**src/rtl/usb_pkg.sv**
```systemverilog
// rtl/usb_pkg.sv - shared PID, engine command, FSM state and phase types for the USB transaction sequencer
package usb_pkg;

   typedef enum logic [3:0] {
      PID_OUT   = 4'b0001,
      PID_IN    = 4'b1001,
      PID_DATA0 = 4'b0011,
      PID_ACK   = 4'b0010,
      PID_NAK   = 4'b1010
   } pid_t;

   typedef enum logic [1:0] {
      CMD_SEND_TOKEN = 2'd0,
      CMD_SEND_DATA0 = 2'd1,
      CMD_SEND_HS    = 2'd2
   } eng_cmd_t;

   typedef enum logic [2:0] {
      ST_IDLE    = 3'd0,
      ST_TOK     = 3'd1,
      ST_DAT     = 3'd2,
      ST_HS_WAIT = 3'd3,
      ST_D_WAIT  = 3'd4,
      ST_SEND_HS = 3'd5,
      ST_DONE    = 3'd6
   } seq_state_t;

   typedef enum logic {
      PH_ADDR = 1'b0,
      PH_DATA = 1'b1
   } phase_t;

endpackage

```
**src/rtl/usb_resp_timer.sv**
```systemverilog
// rtl/usb_resp_timer.sv - device response timeout counter, saturates once expired
module usb_resp_timer #(
   parameter int TIMEOUT = 255
) (
   input  logic clk,
   input  logic rst_L,
   input  logic clear,
   input  logic enable,
   output logic expired
);

   localparam int W = $clog2(TIMEOUT + 1);

   logic [W-1:0] r_count;

   always_ff @(posedge clk) begin
      if (!rst_L || clear) begin
         r_count <= '0;
      end else if (enable && !expired) begin
         r_count <= r_count + 1'b1;
      end
   end

   assign expired = (r_count == W'(TIMEOUT));

endmodule

```
**src/rtl/usb_txn_sequencer.sv**
```systemverilog
// rtl/usb_txn_sequencer.sv - turns host read/write requests into address-OUT plus data-OUT/IN USB transactions
module usb_txn_sequencer
   import usb_pkg::*;
#(
   parameter logic [6:0] DEV_ADDR  = 7'd5,
   parameter logic [3:0] ADDR_ENDP = 4'd4,
   parameter logic [3:0] DATA_ENDP = 4'd8,
   parameter int         MAX_TRIES = 8,
   parameter int         TIMEOUT   = 255
) (
   input  logic        clk,
   input  logic        rst_L,
   input  logic        req_valid,
   input  logic        req_write,
   input  logic [7:0]  req_addr,
   input  logic [63:0] req_wdata,
   output logic        req_ready,
   output logic        rsp_valid,
   output logic        rsp_success,
   output logic [63:0] rsp_rdata,
   output logic        eng_cmd_valid,
   input  logic        eng_cmd_ready,
   output logic [1:0]  eng_cmd,
   output logic [3:0]  eng_pid,
   output logic [6:0]  eng_dev,
   output logic [3:0]  eng_endp,
   output logic [63:0] eng_payload,
   input  logic        eng_tx_done,
   input  logic        rx_valid,
   input  logic [3:0]  rx_pid,
   input  logic        rx_ok,
   input  logic [63:0] rx_data
);

   localparam int TW = $clog2(MAX_TRIES + 1);

   seq_state_t  r_state,   w_state_n;
   phase_t      r_phase,   w_phase_n;
   pid_t        r_hs_pid,  w_hs_pid_n;
   logic        r_write,   w_write_n;
   logic [7:0]  r_addr,    w_addr_n;
   logic [63:0] r_wdata,   w_wdata_n;
   logic [63:0] r_rdata,   w_rdata_n;
   logic [TW-1:0] r_tries, w_tries_n;
   logic        r_sent,    w_sent_n;
   logic        r_success, w_success_n;

   logic w_timer_clr, w_timer_en, w_expired;
   logic w_txn_ok, w_txn_fail, w_is_in;

   usb_resp_timer #(.TIMEOUT(TIMEOUT)) u_timer (
      .clk     (clk),
      .rst_L   (rst_L),
      .clear   (w_timer_clr),
      .enable  (w_timer_en),
      .expired (w_expired)
   );

   assign w_is_in = (r_phase == PH_DATA) && !r_write;

   always_ff @(posedge clk) begin
      if (!rst_L) begin
         r_state   <= ST_IDLE;
         r_phase   <= PH_ADDR;
         r_hs_pid  <= PID_ACK;
         r_write   <= 1'b0;
         r_addr    <= '0;
         r_wdata   <= '0;
         r_rdata   <= '0;
         r_tries   <= '0;
         r_sent    <= 1'b0;
         r_success <= 1'b0;
      end else begin
         r_state   <= w_state_n;
         r_phase   <= w_phase_n;
         r_hs_pid  <= w_hs_pid_n;
         r_write   <= w_write_n;
         r_addr    <= w_addr_n;
         r_wdata   <= w_wdata_n;
         r_rdata   <= w_rdata_n;
         r_tries   <= w_tries_n;
         r_sent    <= w_sent_n;
         r_success <= w_success_n;
      end
   end

   always_comb begin
      w_state_n     = r_state;
      w_phase_n     = r_phase;
      w_hs_pid_n    = r_hs_pid;
      w_write_n     = r_write;
      w_addr_n      = r_addr;
      w_wdata_n     = r_wdata;
      w_rdata_n     = r_rdata;
      w_tries_n     = r_tries;
      w_sent_n      = r_sent;
      w_success_n   = r_success;
      w_timer_clr   = 1'b1;
      w_timer_en    = 1'b0;
      w_txn_ok      = 1'b0;
      w_txn_fail    = 1'b0;
      eng_cmd_valid = 1'b0;
      eng_cmd       = CMD_SEND_TOKEN;
      eng_pid       = 4'd0;
      eng_dev       = 7'd0;
      eng_endp      = 4'd0;
      eng_payload   = 64'd0;

      // r_sent marks a command the engine has taken; wait for its EOP before moving on
      case (r_state)
         ST_IDLE: begin
            if (req_valid) begin
               w_state_n   = ST_TOK;
               w_phase_n   = PH_ADDR;
               w_write_n   = req_write;
               w_addr_n    = req_addr;
               w_wdata_n   = req_wdata;
               w_rdata_n   = '0;
               w_tries_n   = '0;
               w_sent_n    = 1'b0;
               w_success_n = 1'b0;
            end
         end
         ST_TOK: begin
            eng_cmd_valid = !r_sent;
            eng_cmd       = CMD_SEND_TOKEN;
            eng_pid       = w_is_in ? PID_IN : PID_OUT;
            eng_dev       = DEV_ADDR;
            eng_endp      = (r_phase == PH_ADDR) ? ADDR_ENDP : DATA_ENDP;
            if (!r_sent && eng_cmd_ready) w_sent_n = 1'b1;
            if (r_sent && eng_tx_done) begin
               w_sent_n  = 1'b0;
               w_state_n = w_is_in ? ST_D_WAIT : ST_DAT;
            end
         end
         ST_DAT: begin
            eng_cmd_valid = !r_sent;
            eng_cmd       = CMD_SEND_DATA0;
            eng_pid       = PID_DATA0;
            eng_payload   = (r_phase == PH_ADDR) ? {56'd0, r_addr} : r_wdata;
            if (!r_sent && eng_cmd_ready) w_sent_n = 1'b1;
            if (r_sent && eng_tx_done) begin
               w_sent_n  = 1'b0;
               w_state_n = ST_HS_WAIT;
            end
         end
         ST_HS_WAIT: begin
            w_timer_clr = 1'b0;
            w_timer_en  = 1'b1;
            if (rx_valid) begin
               if (rx_ok && rx_pid == PID_ACK) w_txn_ok = 1'b1;
               else w_txn_fail = 1'b1;
            end else if (w_expired) begin
               w_txn_fail = 1'b1;
            end
         end
         ST_D_WAIT: begin
            w_timer_clr = 1'b0;
            w_timer_en  = 1'b1;
            if (rx_valid) begin
               if (!rx_ok) begin
                  w_hs_pid_n = PID_NAK;
                  w_state_n  = ST_SEND_HS;
               end else if (rx_pid == PID_DATA0) begin
                  w_rdata_n  = rx_data;
                  w_hs_pid_n = PID_ACK;
                  w_state_n  = ST_SEND_HS;
               end else begin
                  w_txn_fail = 1'b1;
               end
            end else if (w_expired) begin
               w_txn_fail = 1'b1;
            end
         end
         ST_SEND_HS: begin
            eng_cmd_valid = !r_sent;
            eng_cmd       = CMD_SEND_HS;
            eng_pid       = r_hs_pid;
            if (!r_sent && eng_cmd_ready) w_sent_n = 1'b1;
            if (r_sent && eng_tx_done) begin
               w_sent_n = 1'b0;
               if (r_hs_pid == PID_ACK) w_txn_ok = 1'b1;
               else w_txn_fail = 1'b1;
            end
         end
         ST_DONE: begin
            w_state_n = ST_IDLE;
         end
         default: begin
            w_state_n = ST_IDLE;
         end
      endcase

      if (w_txn_ok) begin
         if (r_phase == PH_ADDR) begin
            w_phase_n = PH_DATA;
            w_tries_n = '0;
            w_state_n = ST_TOK;
         end else begin
            w_success_n = 1'b1;
            w_state_n   = ST_DONE;
         end
      end

      // an abort in either phase goes straight to the failure response
      if (w_txn_fail) begin
         if (r_tries == TW'(MAX_TRIES - 1)) begin
            w_success_n = 1'b0;
            w_state_n   = ST_DONE;
         end else begin
            w_tries_n = r_tries + 1'b1;
            w_state_n = ST_TOK;
         end
      end
   end

   assign req_ready   = (r_state == ST_IDLE);
   assign rsp_valid   = (r_state == ST_DONE);
   assign rsp_success = rsp_valid && r_success;
   assign rsp_rdata   = (rsp_valid && r_success && !r_write) ? r_rdata : 64'd0;

endmodule

```
**config.mk**
```make
export PLATFORM = ihp-sg13g2
export DESIGN_NAME = usb_txn_sequencer
export DESIGN_NICKNAME = d
export VERILOG_FILES = /design/src/rtl/usb_pkg.sv /design/src/rtl/usb_resp_timer.sv /design/src/rtl/usb_txn_sequencer.sv
export SDC_FILE = /design/constraint.sdc
export NUM_CORES = 1
export LEC_CHECK = 0
export BUFFER_PORTS_ARGS = -buffer_cell sg13g2_buf_2
export CAP_MARGIN = 20
export CORE_UTILIZATION = 48
export DETAILED_ROUTE_END_ITERATION = 10
export GPL_TIMING_DRIVEN = 0
export PLACE_DENSITY = 0.76
export SYNTH_ARGS = -nofsm -noshare
export SYNTH_HDL_FRONTEND = slang
export SYNTH_HIERARCHICAL = 1
export SYNTH_SLANG_ARGS = --single-unit
```
**constraint.sdc**
```tcl
create_clock -name clk -period 1.7 [get_ports clk]
set_input_delay 0.255 -clock clk [delete_from_list [all_inputs] [get_ports clk]]
set_output_delay 0.255 -clock clk [all_outputs]
set_load 0.05 [all_outputs]
```
* Word-level counts from Yosys, hierarchy flattened
Index checks and enable logic that the tools add are counted.
Storage, ports and cells: output and inout port bits 149, bits in registers 159, bits in read-only memories 0, memory bits (writable) 0, bits in latches 0, memories kept 0, word-level logic and storage cells 124
Cells by class: multiply operators 0, div/mod/pow operators 0, multiplexer cells 65, bitwise operators 0, equal/unequal tests 23, add/subtract/negate cells 2, order comparisons 0, shift operators 0, reduce and logical (&&, ||, !) cells 23
Operator list (count):
- 64-bit 2-to-1 mux | 7
- 64-bit one-hot mux with 2 select lines | 1
- 4-bit 2-to-1 mux | 11
- 3-bit 2-to-1 mux | 12
- 1-bit 2-to-1 mux | 28
- 3-bit one-hot mux with 5 select lines | 1
- 4-bit by 2-bit equality test with 1-bit output, second input constant | 3
- 4-bit inequality test, second input constant | 3
- 4-bit one-hot mux with 3 select lines | 1
- 3-bit equality test, second input constant | 3
- 8-bit by 1-bit adder with 8-bit output, second input constant | 1
- 8-bit equality test, second input constant | 1
- 2-bit inequality test, second input constant | 4
- 1-bit logical AND | 7
- 3-bit by 2-bit equality test with 1-bit output, second input constant | 2
- 3-bit by 1-bit inequality test with 1-bit output, second input constant | 2
- 3-bit AND reduction | 2
- 6-bit AND reduction | 1
- 5-bit inequality test, second input constant | 1
- 5-bit AND reduction | 1
- 4-bit by 1-bit adder with 4-bit output, second input constant | 1
- 4-bit by 3-bit equality test with 1-bit output, second input constant | 1
- 1-bit logical NOT | 4
- 4-bit by 2-bit inequality test with 1-bit output, second input constant | 1
- 11 further kinds | 14

* Logic depth before layout (Yosys ltp)
Gate-level depths: netlist (run 1).
depth after elaboration 8, mapped depth 10

* Modules after synthesis
Netlist (run 1), hierarchy kept.
By module, submodules not included:
- usb_txn_sequencer | sequential area each 7250.3 um2, cells an instance 983, area an instance 14500.5 um2, times used 1
- usb_resp_timer | sequential area each 391.9 um2, cells an instance 48, area an instance 765.7 um2, times used 1

* Worst setup path after synthesis (run 1)
OpenSTA, ideal clock, no wires.
path type reg-to-output, from register r_state[0], to output port rsp_rdata[10], data required time 1445 ps, setup slack -57 ps, stages on the path, launching flop included 10, buffers on the path 4, arrival time 1502 ps, cells stage by stage dfrbpq_1 -> buf_8 -> buf_8 -> nor2b_2 -> and2_1 -> and2_1 -> nor2b_2 -> buf_8 -> buf_2 -> and2_1
Between the ends: word-level cells in the longest chain between the ends 4
Ends and longest elaborated chain:
- start: declaration | line usb_txn_sequencer.sv:37 | seq_state_t r_state, w_state_n;
- start signal: assignment | line usb_txn_sequencer.sv:74 | r_state <= w_state_n;
- 3-bit equality test | line usb_txn_sequencer.sv:218 | assign rsp_valid = (r_state == ST_DONE);
- via rsp_valid | line usb_txn_sequencer.sv:18 | output logic rsp_valid,
- 1-bit logical AND
- via rsp_success | line usb_txn_sequencer.sv:19 | output logic rsp_success,
- 1-bit logical AND | line usb_txn_sequencer.sv:220 | assign rsp_rdata = (rsp_valid && r_success && !r_write) ? r_rdata : 64'd0;
- 64-bit 2-to-1 mux | line usb_txn_sequencer.sv:220
- end: declaration | line usb_txn_sequencer.sv:20 | output logic [63:0] rsp_rdata,
The timed path passes the listed nets, and every way through them passes these cells.

* Worst setup path in the final report (run 1)
from register r_state[2], to output port rsp_rdata[50]
Between the ends: word-level cells in the longest chain between the ends 4
Ends and longest elaborated chain (line):
- 3-bit equality test | usb_txn_sequencer.sv:218
- 1-bit logical AND (2 in a row) | usb_txn_sequencer.sv:220
- 64-bit 2-to-1 mux | usb_txn_sequencer.sv:220
Every way passes these cells.

==> results of run 1 <==
## registers in the layout, summed over array words and instances (netlist names)
name,cells
u_timer/r_count,8
r_success,1
r_state,3
r_write,1
r_rdata,64
r_wdata,64
r_sent,1
r_hs_pid,1
r_phase,1
r_addr,8
r_tries,4
## cells in the mapped netlist
library cell / n / area (um2)
a21o_1: 8 / 102
a21oi_1: 105 / 953
a221oi_1: 2 / 29.0
a22oi_1: 6 / 65.1
and2_1: 201 / 1820
and3_1: 3 / 38.1
and4_1: 3 / 43.5
buf_1: 45 / 327
buf_2: 23 / 209
buf_4: 12 / 174
buf_8: 10 / 236
dfrbpq_1: 156 / 7640
inv_1: 14 / 76.2
inv_2: 1 / 7.26
mux2_1: 1 / 18.1
nand2_1: 285 / 2070
nand2_2: 2 / 21.8
nand2b_1: 8 / 72.6
nand2b_2: 2 / 29.0
nand3_1: 9 / 81.6
nand3b_1: 1 / 12.7
nand4_1: 3 / 32.7
nor2_1: 19 / 138
nor2b_1: 6 / 54.4
nor2b_2: 2 / 25.4
nor3_1: 11 / 99.8
nor3_2: 1 / 16.3
nor4_1: 3 / 32.7
nor4_2: 2 / 43.5
o21ai_1: 77 / 699
or2_1: 4 / 36.3
or3_1: 3 / 38.1
tiehi: 2 / 14.5
tielo: 1 / 7.26
## per-stage QoR
stage               std cells  setup WS [ns]  hold WS [ns]  total power [mW]
floorplan                1192         0.0114         0.257              7.23
global placement         1480          0.134         0.272              7.83
detailed placement       1553         -0.399         0.278              8.05
CTS                      1628         -0.245        0.0335              12.3
global route             1635         -0.381       0.00580              12.9
finish                   1635         -0.243        0.0534              12.4
## placed cells by master, fill, tap and decap left out, types with 2 or more instances in the layout
| cell | synthesis | layout |
|---|---|---|
| o21ai_1 | 77 | 77 |
| inv_1 | 14 | 18 |
| dfrbpq_2 | 0 | 2 |
| nor4_1 | 3 | 3 |
| nor2b_2 | 2 | 2 |
| and4_1 | 3 | 3 |
| a22oi_1 | 6 | 6 |
| nor2_2 | 0 | 5 |
| nor4_2 | 2 | 2 |
| tielo | 1 | 8 |
| buf_1 | 45 | 104 |
| or3_1 | 3 | 3 |
| nand2_1 | 285 | 285 |
| nand2_2 | 2 | 2 |
| buf_2 | 23 | 193 |
| nand2b_2 | 2 | 2 |
| nand4_1 | 3 | 3 |
| buf_8 | 10 | 172 |
| and2_1 | 201 | 174 |
| a21o_1 | 8 | 8 |
| a21oi_1 | 105 | 105 |
| nor2b_1 | 6 | 6 |
| buf_4 | 12 | 15 |
| or2_1 | 4 | 4 |
| a221oi_1 | 2 | 2 |
| dfrbpq_1 | 156 | 154 |
| nand3_1 | 9 | 9 |
| nor3_1 | 11 | 11 |
| nand2b_1 | 8 | 8 |
| nor2_1 | 19 | 14 |
| buf_16 | 0 | 45 |
| and2_2 | 0 | 27 |
| and3_1 | 3 | 3 |
| tiehi | 2 | 156 |
## logic make-up after synthesis
group	after synthesis	synth area share
and+or+nand+nor	568	0.308
AOI/OAI and AO/OA	198	0.121
DFF	156	0.501
buffers and inverters	105	0.0674
other	3	0.00143
muxes	1	0.00119
## how the worst min path moves through the flow
| stage | end | depth (start not counted) | slack, ns | from |
|---|---|---|---|---|
| global placement | r_tries[3] | 2 | 0.27 | r_tries[3] |
| detailed placement | r_tries[3] | 2 | 0.28 | r_tries[3] |
| global route | r_wdata[47] | 3 | 0.006 | req_wdata[47] |
| floorplan | r_tries[3] | 2 | 0.26 | r_tries[3] |
| CTS | r_wdata[43] | 3 | 0.03 | req_wdata[43] |
| finish | r_addr[0] | 3 | 0.05 | req_addr[0] |
## report_power, final
part	total (mW)	switching, mW	internal [mW]
registers	5.63	0.136	5.50
logic	2.70	1.62	1.09
clock network	4.07	1.28	2.80
total	12.4	3.03	9.38
## critical path: cells and delay by family (launching register included)
family        cells  cell delay, ns
buf+inv           7            0.64
simple gates      4            0.47
flops             1            0.20
## routing by layer
metal | part of all wire | track usage
Metal4 | 0.061 | 0.00746
Metal2 | 0.53 | 0.326
Metal3 | 0.40 | 0.188
Metal5 | 0.00082 | 0
## final cells by class
type	instances	area share
Sequential cell	156	0.313
Clock inverter	4	0.000892
Timing Repair Buffer	394	0.248
Clock buffer	49	0.0616
Buffer	86	0.0517
Multi-Input combinational cell	767	0.272
Tie cell	164	0.0488
Inverter	15	0.00357
## repair_timing
action,in CTS,in global routing
endpoints found under the hold margin,0,0
gates resized for setup,343,65
pin swaps,36,4
hold buffers,0,0
setup buffers,24,13
setup endpoints to repair,231,231
==> run metrics, run 1 <==
DR WL/cell=approximately 28 um; Die Wd=213 um; Syn. warnings=4; Num CTS Buffers=49; Peak Freq=515 MHz; synthesis-stage register bit count=around 160; Setup Crit Path Kind=flip-flop to output pin; Relative slew margins=0.900; Max Clock Skew=roughly 0.013 ns; failing checks=max-fanout violations, negative setup slack; Vias=9,056; area growth from synthesis to layout=59.9%; max-fanout violation count=1; chip height=213 um; Cell Chain, Critical Path=buf_8, buf_2, and2_2, and2_2, nor2b_2, buf_8, buf_16, buf_16, buf_16, and2_1, buf_8; Hold/Removal Path Class=input pin to flip-flop; DRT Pass-1 Iters=5; Slew @ Worst Pin=0.251 ns; Avg Synthesized Cell Area=14.8 um2; WL Metal4=2760 um; run status=finished, violations left; endpoint class of the critical path=output pin; DRT Wirelength=45,300 um; filler cell count=1,160; largest net degree at the start of global routing=17; crit path launch type=flip-flop; H-tree Lvls=5; fin. max-slew vios=0; Seq/Total Area, Yosys=0.501; drt via density=5.54; R2R Path End=r_rdata[49]; CP arrival=1.69 ns; area of the multi-input gates=6640 um2; Placed Instance Area=between 15,000 and 20,000 um2; tap cell count=0; Core Area=31,000 um2; RSZ-0062 raised after global routing=true; Clk pin slew, worst setup/hold paths=0.03 ns; Max IR drop VDD=17.8 mV; Antenna Nets Post-Route=0; CTS tree=done; Min Clock Period, post-route=between 1.5 and 2 ns; Leak=696 nW; Crit. Startpoint=r_state[2]; FF-to-FF path depth=12; sequential cell area=about 7600 um2; final setup violation count=roughly 160; Total Die Area=45,500 um2; crit path capture=rsp_rdata[50]; antenna violations before repair=0; post-route clock period utilization=1.14; Reg2Reg Setup Slack=-0.07 ns; DRT Metal2 WL=24,200 um; CP required=1.44 ns; initial core utilization=0.493; final worst-path setup slack=-0.243 ns; Site Rows=46; synthesized area=15,300 um2; total of max-cap violations=0; total track usage=0.127; DR iter-0 viols=602; Crit path largest cell delay=0.20 ns; # DRC=0; worst skew pair latency=0.38 ns; vias in the first global route=9,134; hpwl dp=32,200 um; Final Hold Vio Count=0; Post-layout nets=between 1,500 and 2,000; CTS Root Buffer Type=buf_8; Synth cell types=34; gpl congestion=roughly 0.63; worst r2r src=r_state[2]; Power Density=508 nW/um2; n_diodes=0; Metal3 WL=18,300 um; slowest CP cell=dfrbpq_1; clk sink count=156; port bufs=approximately 290; final instance area=24,400 um2; share of cells above drive strength 1=0.287; total gr overflow=0; IO Pins=~300; CP Max Fanout=8; setup TNS=-23.01 ns; first-pass GRT wire length=65,600 um; Clock Path Buffers=3; Post-Synthesis Cells=1,031; Final Util=0.788
(Power assumes the default switching activity.)
==> run 2: changes to the inputs <==
--- a/config.mk
+++ b/config.mk
@@ -5,12 +5,13 @@
 export SDC_FILE = /design/constraint.sdc
 export NUM_CORES = 1
 export LEC_CHECK = 0
+export ABC_CLOCK_PERIOD_IN_PS = 1700
 export BUFFER_PORTS_ARGS = -buffer_cell sg13g2_buf_2
 export CAP_MARGIN = 20
-export CORE_UTILIZATION = 48
+export CORE_UTILIZATION = 53
 export DETAILED_ROUTE_END_ITERATION = 10
 export GPL_TIMING_DRIVEN = 0
-export PLACE_DENSITY = 0.76
+export PLACE_DENSITY = 0.83
 export SYNTH_ARGS = -nofsm -noshare
 export SYNTH_HDL_FRONTEND = slang
 export SYNTH_HIERARCHICAL = 1
==> run metrics, run 2 (synthesis results as in run 1) <==
Metal4 usage=0.0301; CTS tree=done; final worst-path setup slack=-0.367 ns; filler cell count=approximately 760; Setup Crit Path Kind=flip-flop to output pin; n_diodes=0; CP Max Fanout=8; largest net degree at the start of global routing=17; total track usage=0.166; Final Hold Vio Count=0; endpoint class of the critical path=output pin; biggest regs=r_rdata: 64 flops, r_wdata: 64 flops; gpl congestion=0.618; cts hold-fix bufs=0; Post-layout nets=1,800; RSZ-0062 raised after global routing=true; total gr overflow=0; worst skew pair latency=0.38 ns; Num CTS Buffers=49; DRT Metal2 WL=around 29,000 um; run status=finished, violations left; Die Wd=205 um; fin. max-slew vios=0; Max Clock Skew=0.0121 ns; Min Clock Period, post-route=about 2.1 ns; chip height=205 um; CP required=1.44 ns; post-route clock period utilization=1.22; most frequent cells in the layout=nand2_1 (283), buf_2 (191), buf_8 (176); area of the multi-input gates=around 6700 um2; Hold/Removal Path Class=input pin to flip-flop; port bufs=288; Power Density=529 nW/um2; tap cell count=0; first-pass GRT wire length=77,900 um; WL Metal4=10,700 um; Antenna Nets Post-Route=0; Clock Path Buffers=3; Total Die Area=41,900 um2; drt via density=6.73; total of max-cap violations=0; Final Total Pwr=between 10 and 15 mW; Max IR drop VDD=12.0 mV; H-tree Lvls=5; final setup violation count=146; hpwl dp=31,800 um; Peak Freq=484 MHz; share of cells above drive strength 1=0.314; Metal3 WL=23,100 um; DR iter-0 viols=1,285; DR WL/cell=38.1 um; grt peak-use layer=Metal2; IO Pins=297; area growth from synthesis to layout=62.4%; # DRC=0; vias in the first global route=9,779; clk sink count=156; Clk pin slew, worst setup/hold paths=roughly 0.03 ns; Relative slew margins=0.892; Final Util=0.880; Slew @ Worst Pin=0.270 ns; max-fanout violation count=1; sequential cell area=7650 um2; DRT Wirelength=63,100 um; Core Area=28,200 um2; Leak=between 500 and 600 nW; CP arrival=1.81 ns; GR Layer Usage Metal3=0.222; Vias=11,139; setup TNS=-32.68 ns; CTS Root Buffer Type=buf_8; Site Rows=44; antenna violations before repair=0; failing checks=max-fanout violations, negative setup slack; most common cell after layout, fill and taps aside=nand2_1; Min Hold Slack=0.0564 ns; initial core utilization=0.542; grt Metal2 use=0.441; crit path launch type=flip-flop; DRT Pass-1 Iters=6
==> run 2: layout make-up <==
cell class,count,area share
Clock buffer,49,0.0607
Tie cell,164,0.0480
Timing Repair Buffer,414,0.258
Inverter,15,0.00359
Sequential cell,156,0.309
Buffer,85,0.0491
Clock inverter,4,0.000878
Multi-Input combinational cell,767,0.271
==> run 2: through the flow <==
stage / worst slack (ns) / area (um2) / cells
2_1_floorplan: 0.0114 / 16400 / 1192
3_3_place_gp: 0.178 / 19000 / 1480
3_5_place_dp: -0.362 / 19600 / 1552
4_1_cts: -0.259 / 24200 / 1627
5_1_grt: -0.412 / 24800 / 1654
6_report: -0.367 / 24800 / 1654
==> run 2: per-layer routing <==
layer / vias up / share of wire
Metal4: 28 / 0.17
Metal1: 4515 / -
Metal5: - / 0.0028
Metal3: 1197 / 0.37
Metal2: 5399 / 0.46
==> run 2: repair_timing <==
item,in CTS,in global routing
setup buffers,23,34
gates resized for setup,380,106
gates cloned,0,0
setup endpoints to repair,232,250
endpoints found under the hold margin,0,0
pin swaps,37,11
==> run 2: power by group <==
part / total [mW] / internal, mW / switching [mW]
clock: 4.26 / 2.80 / 1.46
combinational: 3.19 / 1.25 / 1.94
sequential: 5.67 / 5.49 / 0.176
total: 13.1 / 9.54 / 3.58
==> run 2: final timing paths <==
kind	from	end	slack (ns)	cells past startpoint
worst min register to register	r_wdata[2]	r_wdata[2]	0.30	2
worst min-delay path	req_wdata[42]	r_wdata[42]	0.06	3
worst max-delay path	r_state[1]	rsp_rdata[20]	-0.37	12
worst max register to register	u_timer/r_count[6]	u_timer/r_count[1]	-0.11	19
==> run 2: critical path: stages, from the launching register on <==
cell,delay (ns)
dfrbpq_2,0.20
buf_8,0.08
buf_16,0.07
nor2b_2,0.12
and2_1,0.12
and2_2,0.13
nor2b_2,0.15
buf_8,0.10
buf_16,0.09
buf_16,0.08
buf_16,0.07
and2_1,0.12
buf_8,0.11
==> run 3: changes to the inputs <==
--- a/config.mk
+++ b/config.mk
@@ -11,6 +11,7 @@
 export CORE_UTILIZATION = 53
 export DETAILED_ROUTE_END_ITERATION = 10
 export GPL_TIMING_DRIVEN = 0
+export HOLD_SLACK_MARGIN = 0.1
 export PLACE_DENSITY = 0.83
 export SYNTH_ARGS = -nofsm -noshare
 export SYNTH_HDL_FRONTEND = slang
==> run metrics, run 3 (synthesis results as in run 1) <==
run status=finished, violations left; failing checks=max-fanout violations, negative setup slack; Cell Chain, Critical Path=buf_8, buf_16, nor2b_2, and2_1, and2_2, nor2b_2, buf_8, buf_16, buf_16, buf_16, and2_1, buf_8; port bufs=288; Total Die Area=41,900 um2; Final Total Pwr=roughly 14 mW; n_diodes=0; CP Buf/Inv Count=7; biggest regs=r_rdata: 64 flops, r_wdata: 64 flops; Final Hold Vio Count=0; CTS tree=done; setup TNS=-49.66 ns; share of cells above drive strength 1=0.308; DRT Pass-1 Iters=5; total track usage=0.188; H-tree Lvls=5; CP Max Fanout=8; most common cell after layout, fill and taps aside=nand2_1; drt via density=~7.0; final instance area=about 26,000 um2; Metal4 usage=0.0641; Finished Layout Cells=roughly 1,700; crit path launch type=flip-flop; final worst-path setup slack=-0.388 ns; Power Density=517 nW/um2; fin. max-slew vios=0; Peak Freq=479 MHz; # DRC=0; Post-layout nets=1,864; Relative slew margins=0.870; area growth from synthesis to layout=71.5%; Clk pin slew, worst setup/hold paths=0.03 ns; Site Rows=44; Max IR drop VDD=11.2 mV; largest net degree at the start of global routing=17; Hold/Removal Path Class=input pin to flip-flop; first-pass GRT wire length=~87,000 um; filler cell count=516; CP arrival=1.83 ns; initial core utilization=0.542; DRT Wirelength=73,400 um; CTS Root Buffer Type=buf_8; antenna violations before repair=0; most frequent cells in the layout=nand2_1 (282), buf_2 (191), buf_8 (180); hpwl dp=31,800 um; Slew @ Worst Pin=0.327 ns; DR WL/cell=about 43 um; Max Clock Skew=0.00992 ns; final setup violation count=~210; Num CTS Buffers=49; grt peak-use layer=Metal2; GR Layer Usage Metal3=0.235; slowest CP cell=dfrbpq_2; Setup Crit Path Kind=flip-flop to output pin; max-fanout violation count=1; clk sink count=roughly 160; chip height=205 um; Final Util=0.929; Leak=516 nW; Core Area=about 28,000 um2; Crit path top cell by count=buf_16; tap cell count=0; Vias=12,071; Crit path largest cell delay=0.20 ns; worst r2r src=r_state[2]; hold_sp=rx_data[25]; dpl cells=1,552; total gr overflow=0; Die Wd=a little over 200 um; worst skew pair latency=around 0.38 ns; CP delay by family, top=simple AND/OR/NAND/NOR gates; endpoint class of the critical path=output pin; Antenna Nets Post-Route=0; grt Metal2 use=0.491; RSZ-0062 raised after global routing=true; Crit. Startpoint=r_state[1]; Clock Path Buffers=3; DR iter-0 viols=roughly 1,700; vias in the first global route=10,548; Placed Instance Area=roughly 20,000 um2; CP required=around 1.4 ns; gpl congestion=0.618; post-route clock period utilization=1.23; Min Clock Period, post-route=between 2 and 2.5 ns; IO Pins=approximately 300; total of max-cap violations=0
run 3: cell types whose count changed in the layout (fill, tap and decap cells not counted), moves of 2 or more:
cell,previous run,this run
a21oi_1,103,97
a21oi_2,2,8
and2_1,155,153
and2_2,46,48
buf_1,109,96
buf_16,45,50
buf_4,27,22
buf_8,176,180
dfrbpq_1,149,153
dfrbpq_2,7,3
dlygate4sd3_1,0,73
run 3: layout make-up:
cell class	count	area [um2]	share of cell area
Timing Repair Buffer	477	7690	0.294
Sequential cell	156	7650	0.292
Multi-Input combinational cell	767	6770	0.259
Clock buffer	49	1500	0.0575
Buffer	86	1260	0.0482
Tie cell	164	1190	0.0455
Inverter	15	88.9	0.00340
Clock inverter	4	21.8	0.000832
run 3: worst paths after layout:
path                    to  slack (ns)  depth (start not counted)
min            r_rdata[25]        0.14                          4
max          rsp_rdata[19]       -0.39                         12
max reg2reg    r_rdata[30]       -0.30                         12
min reg2reg      r_addr[2]        0.31                          2
run 3: routing by layer:
layer | wire length [um] | vias up
Metal2 | 31900 | 5766
Metal5 | 376 | -
Metal4 | 15700 | 66
Metal3 | 25400 | 1587
Metal1 | - | 4652
run 3: worst register-to-register path: cells and delay by family (launching register included):
kind                   cells  stage delay [ns]
AOI/OAI and AO/OA          3             0.46
buffers and inverters      7             0.78
DFF                        1             0.22
and+or+nand+nor            2             0.42
run 3: metrics by stage:
stage	hold WS [ns]	worst slack, ns
4_1_cts	0.111	-0.259
6_report	0.138	-0.388
3_3_place_gp	0.272	0.178
3_5_place_dp	0.286	-0.362
5_1_grt	0.115	-0.461
2_1_floorplan	0.257	0.0114
run 3: what timing repair did:
| item | 4_1_cts | 5_1_grt |
|---|---|---|
| endpoints found under the hold margin | 73 | 0 |
| endpoints found under the setup margin | 232 | 260 |
| pin swaps | 37 | 9 |
| resized for setup | 380 | 126 |
| hold buffers | 73 | 0 |
| setup buffers | 23 | 26 |
run 3: report_power, final:
group          internal [mW]  switching [mW]  total, mW
registers               5.49           0.203       5.69
clock network           2.80            1.50       4.31
logic                   1.37            2.17       3.54
total                   9.66            3.88       13.5
